## src/rtl/alu_wb_stage_if.sv

```systemverilog
// Execute/writeback bus bundle for alu_wb_stage.
// The slave modport is the stage's own view. The master modport is the
// surrounding pipeline's view: the ALU drives the ex side, and the
// register-file writer consumes the wb side.
interface alu_wb_stage_if #(
    parameter int DATA_W = 16,
    parameter int RD_W   = 3
);
    logic              ex_valid;
    logic              ex_ready;
    logic [DATA_W-1:0] ex_res;
    logic [3:0]        ex_szcv;
    logic [RD_W-1:0]   ex_rd;
    logic              ex_we;
    logic              ex_flag_we;

    logic              wb_valid;
    logic              wb_ready;
    logic [DATA_W-1:0] wb_res;
    logic [RD_W-1:0]   wb_rd;
    logic              wb_we;

    modport slave (
        input  ex_valid, ex_res, ex_szcv, ex_rd, ex_we, ex_flag_we, wb_ready,
        output ex_ready, wb_valid, wb_res, wb_rd, wb_we
    );

    modport master (
        output ex_valid, ex_res, ex_szcv, ex_rd, ex_we, ex_flag_we, wb_ready,
        input  ex_ready, wb_valid, wb_res, wb_rd, wb_we
    );
endinterface

```

## src/rtl/alu_wb_stage.sv

```systemverilog
// Execute-to-writeback stage. It holds one ALU result for the register-file
// write port and owns the architectural S/Z/C/V flag register. It also
// resolves branch conditions, forwarding flags that are written in the same
// cycle, and counts retired entries.
module alu_wb_stage #(
    parameter int DATA_W = 16,
    parameter int RD_W   = 3,
    parameter int CNT_W  = 16
) (
    input  logic             clk,
    input  logic             rst_n,
    alu_wb_stage_if.slave    bus,
    input  logic             flush_i,
    input  logic             br_req_i,
    input  logic [2:0]       br_cond_i,
    output logic [3:0]       flags_o,
    output logic             br_valid_o,
    output logic             br_taken_o,
    output logic [CNT_W-1:0] retire_cnt_o
);

    // Branch condition codes.
    localparam logic [2:0] COND_BE  = 3'b000;
    localparam logic [2:0] COND_BLT = 3'b001;
    localparam logic [2:0] COND_BLE = 3'b010;
    localparam logic [2:0] COND_BNE = 3'b011;
    localparam logic [2:0] COND_B   = 3'b100;

    logic              wb_valid_q,   wb_valid_d;
    logic [DATA_W-1:0] wb_res_q,     wb_res_d;
    logic [RD_W-1:0]   wb_rd_q,      wb_rd_d;
    logic              wb_we_q,      wb_we_d;
    logic [3:0]        flags_q,      flags_d;
    logic              br_valid_q,   br_valid_d;
    logic              br_taken_q,   br_taken_d;
    logic [CNT_W-1:0]  retire_cnt_q, retire_cnt_d;

    logic              ex_ready_s;
    logic              acc_s;
    logic              retire_s;
    logic [3:0]        eff_flags_s;

    // Evaluate a condition code against a {S,Z,C,V} flag vector.
    function automatic logic cond_eval(input logic [2:0] cond, input logic [3:0] f);
        logic s_v;
        logic z_v;
        logic v_v;
        logic res_v;
        s_v = f[3];
        z_v = f[2];
        v_v = f[0];
        case (cond)
            COND_BE:  res_v = z_v;
            COND_BLT: res_v = s_v ^ v_v;
            COND_BLE: res_v = z_v | (s_v ^ v_v);
            COND_BNE: res_v = ~z_v;
            COND_B:   res_v = 1'b1;
            default:  res_v = 1'b0;
        endcase
        return res_v;
    endfunction

    assign ex_ready_s = ~wb_valid_q | bus.wb_ready;
    assign acc_s      = bus.ex_valid & ex_ready_s & ~flush_i;
    // A retire is suppressed by flush. The held entry is discarded instead.
    assign retire_s   = wb_valid_q & bus.wb_ready & ~flush_i;
    // Same-cycle bypass: a branch evaluated alongside a flag-writing accept
    // sees the new flags.
    assign eff_flags_s = (acc_s & bus.ex_flag_we) ? bus.ex_szcv : flags_q;

    // Next-state logic for the pipeline register, flags, branch and counter.
    always_comb begin
        wb_valid_d   = wb_valid_q;
        wb_res_d     = wb_res_q;
        wb_rd_d      = wb_rd_q;
        wb_we_d      = wb_we_q;
        flags_d      = flags_q;
        retire_cnt_d = retire_cnt_q;

        if (flush_i) begin
            wb_valid_d = 1'b0;
        end else if (acc_s) begin
            wb_valid_d = 1'b1;
            wb_res_d   = bus.ex_res;
            wb_rd_d    = bus.ex_rd;
            wb_we_d    = bus.ex_we;
        end else if (wb_valid_q & bus.wb_ready) begin
            wb_valid_d = 1'b0;
        end else begin
            wb_valid_d = wb_valid_q;
        end

        if (acc_s & bus.ex_flag_we) begin
            flags_d = bus.ex_szcv;
        end else begin
            flags_d = flags_q;
        end

        if (retire_s) begin
            retire_cnt_d = retire_cnt_q + {{(CNT_W-1){1'b0}}, 1'b1};
        end else begin
            retire_cnt_d = retire_cnt_q;
        end

        br_valid_d = br_req_i;
        br_taken_d = br_req_i & cond_eval(br_cond_i, eff_flags_s);
    end

    // State registers with synchronous active-low reset.
    always_ff @(posedge clk) begin
        if (!rst_n) begin
            wb_valid_q   <= 1'b0;
            wb_res_q     <= {DATA_W{1'b0}};
            wb_rd_q      <= {RD_W{1'b0}};
            wb_we_q      <= 1'b0;
            flags_q      <= 4'b0000;
            br_valid_q   <= 1'b0;
            br_taken_q   <= 1'b0;
            retire_cnt_q <= {CNT_W{1'b0}};
        end else begin
            wb_valid_q   <= wb_valid_d;
            wb_res_q     <= wb_res_d;
            wb_rd_q      <= wb_rd_d;
            wb_we_q      <= wb_we_d;
            flags_q      <= flags_d;
            br_valid_q   <= br_valid_d;
            br_taken_q   <= br_taken_d;
            retire_cnt_q <= retire_cnt_d;
        end
    end

    assign bus.ex_ready = ex_ready_s;
    assign bus.wb_valid = wb_valid_q;
    assign bus.wb_res   = wb_res_q;
    assign bus.wb_rd    = wb_rd_q;
    assign bus.wb_we    = wb_we_q;
    assign flags_o      = flags_q;
    assign br_valid_o   = br_valid_q;
    assign br_taken_o   = br_taken_q;
    assign retire_cnt_o = retire_cnt_q;

endmodule

```

## src/flat_wrapper.sv

```systemverilog
// flat-port wrapper written by rule: the top's interface ports become plain ports
module alu_wb_stage_flat 
#(
    parameter int DATA_W = 16,
    parameter int RD_W   = 3,
    parameter int CNT_W  = 16
)
  (clk, rst_n, flush_i, br_req_i, br_cond_i, flags_o, br_valid_o, br_taken_o, retire_cnt_o, bus_ex_valid, bus_ex_res, bus_ex_szcv, bus_ex_rd, bus_ex_we, bus_ex_flag_we, bus_wb_ready, bus_ex_ready, bus_wb_valid, bus_wb_res, bus_wb_rd, bus_wb_we);
  alu_wb_stage_if #(.DATA_W(DATA_W), .RD_W(RD_W)) bus_i ();
  input  logic clk;
  input  logic rst_n;
  input  logic flush_i;
  input  logic br_req_i;
  input  logic [2:0] br_cond_i;
  output logic [3:0] flags_o;
  output logic br_valid_o;
  output logic br_taken_o;
  output logic [CNT_W-1:0] retire_cnt_o;
  input wire logic [$bits(bus_i.ex_valid)-1:0] bus_ex_valid;
  input wire logic [$bits(bus_i.ex_res)-1:0] bus_ex_res;
  input wire logic [$bits(bus_i.ex_szcv)-1:0] bus_ex_szcv;
  input wire logic [$bits(bus_i.ex_rd)-1:0] bus_ex_rd;
  input wire logic [$bits(bus_i.ex_we)-1:0] bus_ex_we;
  input wire logic [$bits(bus_i.ex_flag_we)-1:0] bus_ex_flag_we;
  input wire logic [$bits(bus_i.wb_ready)-1:0] bus_wb_ready;
  output wire logic [$bits(bus_i.ex_ready)-1:0] bus_ex_ready;
  output wire logic [$bits(bus_i.wb_valid)-1:0] bus_wb_valid;
  output wire logic [$bits(bus_i.wb_res)-1:0] bus_wb_res;
  output wire logic [$bits(bus_i.wb_rd)-1:0] bus_wb_rd;
  output wire logic [$bits(bus_i.wb_we)-1:0] bus_wb_we;
  assign bus_i.ex_valid = bus_ex_valid;
  assign bus_i.ex_res = bus_ex_res;
  assign bus_i.ex_szcv = bus_ex_szcv;
  assign bus_i.ex_rd = bus_ex_rd;
  assign bus_i.ex_we = bus_ex_we;
  assign bus_i.ex_flag_we = bus_ex_flag_we;
  assign bus_i.wb_ready = bus_wb_ready;
  assign bus_ex_ready = bus_i.ex_ready;
  assign bus_wb_valid = bus_i.wb_valid;
  assign bus_wb_res = bus_i.wb_res;
  assign bus_wb_rd = bus_i.wb_rd;
  assign bus_wb_we = bus_i.wb_we;
  alu_wb_stage #(.DATA_W(DATA_W), .RD_W(RD_W), .CNT_W(CNT_W)) u_core (.clk(clk), .rst_n(rst_n), .bus(bus_i), .flush_i(flush_i), .br_req_i(br_req_i), .br_cond_i(br_cond_i), .flags_o(flags_o), .br_valid_o(br_valid_o), .br_taken_o(br_taken_o), .retire_cnt_o(retire_cnt_o));
endmodule
```

## config.mk

```make
export PLATFORM = asap7
export DESIGN_NAME = alu_wb_stage_flat
export DESIGN_NICKNAME = d
export VERILOG_FILES = /design/src/rtl/alu_wb_stage_if.sv /design/src/rtl/alu_wb_stage.sv /design/src/flat_wrapper.sv
export SDC_FILE = /design/constraint.sdc
export NUM_CORES = 1
export LEC_CHECK = 0
export BUFFER_PORTS_ARGS = -buffer_cell BUFx3_ASAP7_75t_R
export CORE_MARGIN = 2.5
export CORE_UTILIZATION = 30
export CORNER = TC
export DETAILED_ROUTE_END_ITERATION = 12
export GPL_ROUTABILITY_DRIVEN = 0
export HOLD_SLACK_MARGIN = 2.0
export PLACE_DENSITY = 0.63
export RECOVER_POWER = 50
export SKIP_CTS_REPAIR_TIMING = 1
export SLEW_MARGIN = 15
export SYNTH_ARGS = -nofsm -noshare
export SYNTH_HDL_FRONTEND = slang
export SYNTH_SLANG_ARGS = --single-unit
```

## constraint.sdc

```tcl
# times in ps, capacitances in fF
create_clock -name clk -period 260 [get_ports clk]
set_input_delay 26 -clock clk [delete_from_list [all_inputs] [get_ports clk]]
set_output_delay 26 -clock clk [all_outputs]
set_load 1 [all_outputs]
```

== Yosys cells after proc, flatten, opt, wreduce, memory -nomap -nowiden ==
Index checks and enable logic that the tools add are counted.

* Add/subtract/negate cells: 1
* Bitwise operators: 13
* Reduce and logical (&&, ||, !) cells: 4
* Multiplexer cells: 4
* Eq/ne operators: 4

{| class="wikitable"
|+ Operators by type and width
! operator !! count
|-
| $add A16 B1 Y16 const B || 1
|-
| $and A1 B1 Y1 || 6
|-
| $eq A3 B2 Y1 const B || 2
|-
| $pmux W1 S5 || 1
|-
| $mux W4 || 1
|-
| $not A1 Y1 || 4
|-
| $eq A3 B1 Y1 const B || 1
|-
| $eq A3 B3 Y1 const B || 1
|-
| $logic_not A3 Y1 || 1
|-
| $mux W1 || 2
|-
| $or A1 B1 Y1 || 2
|-
| $reduce_and A2 Y1 || 1
|-
| $reduce_bool A2 Y1 || 1
|-
| $reduce_or A2 Y1 || 1
|-
| $xor A1 B1 Y1 || 1
|}

* Word-level logic and storage cells: 35
* Flip-flop bits (word level): 43
* Input port bits: 34

== Logic depth before layout (Yosys ltp) ==
Gate-level depths: netlist (run 1).

* Word-level depth: 10
* Depth in mapped cells: 6
* Mapped depth without buffers: 6

== Worst setup path after synthesis (run 1) ==
OpenSTA, ideal clock, no wires.

* Path type: flip-flop to flip-flop
* Start point: register u_core.retire_cnt_q[1] (netlist: u_core.retire_cnt_o[1])
* End point: register u_core.retire_cnt_q[7] (netlist: u_core.retire_cnt_o[7])
* Required time: 239.8 ps
* Stages on the path, launching flop included: 7
* Arrival time: 253.5 ps
* Path slack: -13.7 ps
* Clock period less this slack: 273.7 ps
* Setup time: 20.2 ps
* Cell sequence: DFFHQNx1 > OR2x2 > OR5x1 > BUFx6f > OR5x1 > NAND2x1 > AND3x2

* Longest elaborated chain between the ends: 1

{| class="wikitable"
|+ RTL lines
! what !! line !! text
|-
| start, declared || alu_wb_stage.sv:36 || <nowiki>logic [CNT_W-1:0] retire_cnt_q, retire_cnt_d;</nowiki>
|-
| start signal, assigned || alu_wb_stage.sv:119 || <nowiki>retire_cnt_q <= {CNT_W{1'b0}};</nowiki>
|-
| start signal, assigned || alu_wb_stage.sv:128 || <nowiki>retire_cnt_q <= retire_cnt_d;</nowiki>
|-
| $add A16 B1 Y16 || alu_wb_stage.sv:100 || <nowiki>retire_cnt_d = retire_cnt_q + {{(CNT_W-1){1'b0}}, 1'b1};</nowiki>
|}

Every way passes these cells.
A chain may end at the register's enable or synchronous reset.

== Final worst setup path (run 1) ==
* Start point: register u_core.retire_cnt_q[2] (netlist: u_core.retire_cnt_o[2])
* End point: register u_core.retire_cnt_q[5] (netlist: u_core.retire_cnt_o[5])

The elaborated chain is that of the path after synthesis.

==> out/results.ini, run 1 <==
[final_layout]
final_cell_mix = BUFx2, BUFx3, INVx1
fin_util = 0.451
drive_gt1_frac = 0.521
final_common_cell = BUFx2
area_growth_syn_to_layout_pct = 42.5
fill_cells = 482
diodes = 0
final_nets = 371

[critical_path]
crit_chain = OR2x2 -> OR5x2 -> OR3x1 -> XNOR2x2 -> AND2x2
crit_type = flip-flop to flip-flop
critPathCaptureType = flip-flop
path_buf_inv = 0
crit_path_start_kind = flip-flop
cp_max_fo = 10
crit_path_max_incr_delay_ps = 63
crit_arrival_ps = 300
crit_family = simple AND/OR/NAND/NOR gates
critPathSlowestCell = OR5x2
crit_required_ps = 303

[drt]
num_vias = 2206
first_iter_violations = 58
ant_nets = 0
wl_um = 699
via_per_inst = 5.43
drc = 0
wl_per_cell_um = 1.72
first_pass_iters = 3

[placed_design]
io_buffers = 77
dpl.hpwl_um = 545

[timing]
hold_slack_ps = 8.68
final-hold-violation-count = 0
finalSetupViolCount = 0
worst_slew_pin_slew_ps = 111
slew_headroom = 0.653
rsz0062_at_grt = true
fin_crit_sh = 0.990
skew_ps = 5.79
fin_crit_ps = 257
max_freq_ghz = 3.88
drv_slew = 0

[floorplan]
ioPinCount = 78
start_util = 0.317
dieArea_um2 = 214
core_area_um2 = 87.7
dieWidth_um = 14.6
placementRows = 34
die_y_um = 14.6

[global_route]
grt_max_degree = 43
overflow = 0
track_usage = 0.0381
grt_pass1_wl_mm = 1.04
grt_pass1_vias = 1976

[power_and_ir_drop]
peakVddDrop_uv = 3200
design_power_total_w = 0.000408
p_leak_nw = 38.8
p_per_area_nw_per_um2 = 10300

[clock_network]
clkTransAtPathRegs_ps = 41
cts_max_level = 2
cts_tree = done
cts-root-buf = BUFx2
cts_buffers = 5
cts_sinks = 43
cts_buffer_depth = 2
clock_latency_ps = 55

[yosys]
synth.avg_cell_area_um2 = 0.126
synth_nets = 255
ys_seq_area_frac = 0.451
yosys_warnings = 1
ys_types = 27
syn_area_um2 = 27.8
synthCells = 221
synth-seq-cells = 43

[min_path]
hold_path_class = input port to flip-flop

[job]
maxCapViolCount = 0

[run_status]
status = completed

## final timing paths
| path | startpoint | to | slack (ps) | cells past startpoint |
|---|---|---|---|---|
| hold / removal | br_cond_i[0] | u_core.br_taken_o | 9 | 4 |
| setup / recovery | u_core.retire_cnt_o[2] | u_core.retire_cnt_o[5] | 3 | 5 |
| hold reg to reg | u_core.retire_cnt_o[14] | u_core.retire_cnt_o[14] | 69 | 2 |
| setup reg to reg | u_core.retire_cnt_o[2] | u_core.retire_cnt_o[5] | 3 | 5 |
## sequential cells by signal, summed over array words and instances, names as in the netlist
register             cells
u_core.br_taken_o        1
u_core.br_valid_o        1
u_core.bus.wb_rd         3
u_core.bus.wb_res       16
u_core.bus.wb_valid      1
u_core.bus.wb_we         1
u_core.flags_o           4
u_core.retire_cnt_o     16
## cells in the mapped netlist, drive strengths merged
library cell | n | area share
OR4 | 5 | 0.018
OA33 | 1 | 0.0052
OAI21 | 5 | 0.021
INV | 52 | 0.082
AND2 | 7 | 0.024
AND5 | 2 | 0.0084
OR2 | 3 | 0.010
DFFHQN | 43 | 0.45
OA21 | 1 | 0.0037
OR3 | 7 | 0.023
NOR2 | 2 | 0.0063
AND4 | 1 | 0.0037
NAND2 | 31 | 0.098
XNOR2 | 6 | 0.036
OA211 | 25 | 0.10
AOI21 | 1 | 0.0042
OR5 | 6 | 0.025
AND3 | 9 | 0.030
AO21 | 1 | 0.0031
XOR2 | 2 | 0.012
BUF | 11 | 0.031
## cells by family (layout without fill, tap and decap cells)
| family | Yosys count | after routing | synth area share |
|---|---|---|---|
| buf+inv | 63 | 180 | 0.113 |
| xor+xnor | 8 | 8 | 0.0472 |
| compound gates | 34 | 34 | 0.142 |
| flops | 43 | 43 | 0.451 |
| simple gates | 73 | 73 | 0.246 |
## worst reg2reg max path: cells and delay by family (launching register included)
family	cells	stage delay (ps)
DFF	1	60
and+or+nand+nor	4	153
xor gates and xnor gates	1	32
## where the power goes
group	switching [W]	total [W]	leakage, nW	internal (W)
combinational	0.0000256	0.0000636	27.9	0.0000380
sequential	0.00000549	0.000209	9.56	0.000204
clock	0.0000638	0.000135	1.33	0.0000716
total	0.0000949	0.000408	38.8	0.000313
## routing by layer
layer / routed length, µm / vias to the layer above / global-route usage
M1: - / 942 / -
M2: 262 / 1100 / 0.0725
M3: 305 / 123 / 0.0705
M4: 82 / 41 / 0.0282
M5: 49 / 0 / 0.0165
M6: 0 / 0 / 0
M7: 0 / - / 0
## through the flow
| stage | cell area [µm²] | setup TNS (ps) | setup WS [ps] | std cells |
|---|---|---|---|---|
| after floorplan | 27.8 | -31.3 | -6.93 | 221 |
| after global placement | 36.8 | -10.4 | -2.52 | 367 |
| after detailed placement | 36.8 | -31.6 | -5.96 | 367 |
| after CTS | 37.8 | -48.2 | -10.9 | 375 |
| after global routing | 39.6 | -8.45 | -3.94 | 406 |
| final | 39.6 | 0 | 2.53 | 406 |
## area by class of cell
class / instances / area, µm² / area share
flip-flops and latches: 43 / 12.5 / 0.317
multi-input cells: 115 / 12.1 / 0.306
repair buffers: 120 / 9.65 / 0.244
inverters: 52 / 2.27 / 0.0574
well taps: 68 / 1.98 / 0.0501
clock buffers: 8 / 1.04 / 0.0261
No activity file was read; power rests on OpenSTA's default activity.
==> run 2, diff against run 1 <==
BUFFER_PORTS_ARGS = -buffer_cell BUFx2_ASAP7_75t_R   (was -buffer_cell BUFx3_ASAP7_75t_R)
==> out/results.ini, run 2 (synthesis results as in run 1) <==
[clock_network]
cts_sinks = 43
cts_buffer_depth = 2
cts-root-buf = BUFx2
cts_tree = done
cts_buffers = 5
clkTransAtPathRegs_ps = 41
clock_latency_ps = 55
cts_max_level = 2

[global_route]
grt_max_degree = 43
grt_pass1_wl_mm = 1.03
track_usage = 0.0377
overflow = 0
grt_pass1_vias = 1972

[power_and_ir_drop]
p_clk_frac = 0.343
p_int_w = 0.000317
design_power_total_w = 0.000412
switchingPower_w = 0.0000953
p_per_area_nw_per_um2 = 10500
seqPwrFrac = 0.508
combPwrFrac = 0.149
peakVddDrop_uv = 3330
p_leak_nw = 37.7
switching_share = 0.231

[timing]
rsz0062_at_grt = true
hold_slack_ps = 4.82
layout_setup_ws_ps = 3.01
worst_slew_pin_slew_ps = 148
fin_crit_sh = 0.988
fin_crit_ps = 257
final-hold-violation-count = 0
skew_ps = 5.63
finalSetupViolCount = 0
max_freq_ghz = 3.89
slew_headroom = 0.538
drv_slew = 0

[floorplan]
dieWidth_um = 14.6
core_area_um2 = 87.7
ioPinCount = 78
placementRows = 34
dieArea_um2 = 214
die_y_um = 14.6
start_util = 0.317

[placed_design]
preCtsSetupSlack_ps = -1.55
io_buffers = 77
place_area_um2 = 35.6
dpl.hpwl_um = 534

[drt]
wl_per_cell_um = 1.75
drc = 0
ant_nets = 0
first_pass_iters = 4
first_iter_violations = 71
via_per_inst = 5.44
num_vias = 2208
wl_um = 712

[critical_path]
crit_type = flip-flop to flip-flop
reg2reg_slack_ps = 3
rr_startpoint = u_core.retire_cnt_o[2]
reg2reg_depth = 6
crit_arrival_ps = 299
critPathCaptureType = flip-flop
rr_endpoint = u_core.retire_cnt_o[5]
crit_path_start_kind = flip-flop
crit_required_ps = 302
cp_max_fo = 6

[run_status]
status = completed

[final_layout]
final_nets = 371
drive_gt1_frac = 0.524
final_cell_mix = BUFx2, INVx1, DFFHQNx1
final_common_cell = BUFx2
area_growth_syn_to_layout_pct = 41.1
diodes = 0
fill_cells = 445
final_area_um2 = 39.2

[job]
maxCapViolCount = 0

[min_path]
hold_path_class = input port to flip-flop
worstHoldStart = br_cond_i[2]
min_path_cells = 4
min_to = u_core.br_taken_o

[run 2: cell count changes in the layout (fill, tap and decap cells not counted), moves of 2 or more]
cell / previous run / this run
BUFx2: 67 / 110
BUFx10: 0 / 2
BUFx4f: 2 / 0
BUFx3: 57 / 13
[run 2: worst max-delay path by stage]
stage,depth (start not counted),slack [ps],startpoint,to
2_1_floorplan,6,-7,u_core.retire_cnt_o[1],u_core.retire_cnt_o[14]
3_3_place_gp,6,3,u_core.retire_cnt_o[1],u_core.retire_cnt_o[15]
3_5_place_dp,6,-2,u_core.retire_cnt_o[1],u_core.retire_cnt_o[15]
4_1_cts,6,-3,u_core.retire_cnt_o[2],u_core.retire_cnt_o[5]
5_1_grt,5,-1,u_core.retire_cnt_o[6],u_core.retire_cnt_o[15]
6_report,6,3,u_core.retire_cnt_o[2],u_core.retire_cnt_o[5]
[run 2: per-stage QoR]
stage,setup TNS (ps),std cells,utilization
final,0,406,0.447
after global routing,-2.49,406,0.447
after CTS,-4.47,374,0.418
after detailed placement,-1.55,366,0.406
after global placement,0,366,0.406
after floorplan,-31.3,221,-
[run 2: power groups by stage]
| stage | Combinational [W] | Clock [W] | Sequential, W |
|---|---|---|---|
| 2_1_floorplan | 0.0000316 | 0 | 0.000218 |
| 3_3_place_gp | 0.0000533 | 0 | 0.000218 |
| 3_5_place_dp | 0.0000536 | 0 | 0.000218 |
| 4_1_cts | 0.0000539 | 0.000145 | 0.000209 |
| 5_1_grt | 0.0000657 | 0.000150 | 0.000210 |
| 6_report | 0.0000613 | 0.000141 | 0.000209 |
[run 2: worst max-delay path: stages, from the launching register on]
cell and delay [ps]:
DFFHQNx1 61, OR2x2 26, OR5x1 45, BUFx6f 24, OR3x1 37, XNOR2x2 32, AND2x2 19
[run 2: final cells by class]
type,count,area (µm²),area share
multi-input cells,115,12.2,0.310
flip-flops and latches,43,12.5,0.320
repair buffers,120,9.17,0.234
well taps,68,1.98,0.0505
inverters,52,2.29,0.0583
clock buffers,8,1.08,0.0275
[run 2: per-layer routing]
metal  up-vias  wire length [µm]  global-route usage
M2        1114               271              0.0737
M7           -                 0                   0
M6           0                 0                   0
M1         941                 -                   -
M5           0                56              0.0235
M3         110               303              0.0640
M4          43                81              0.0262
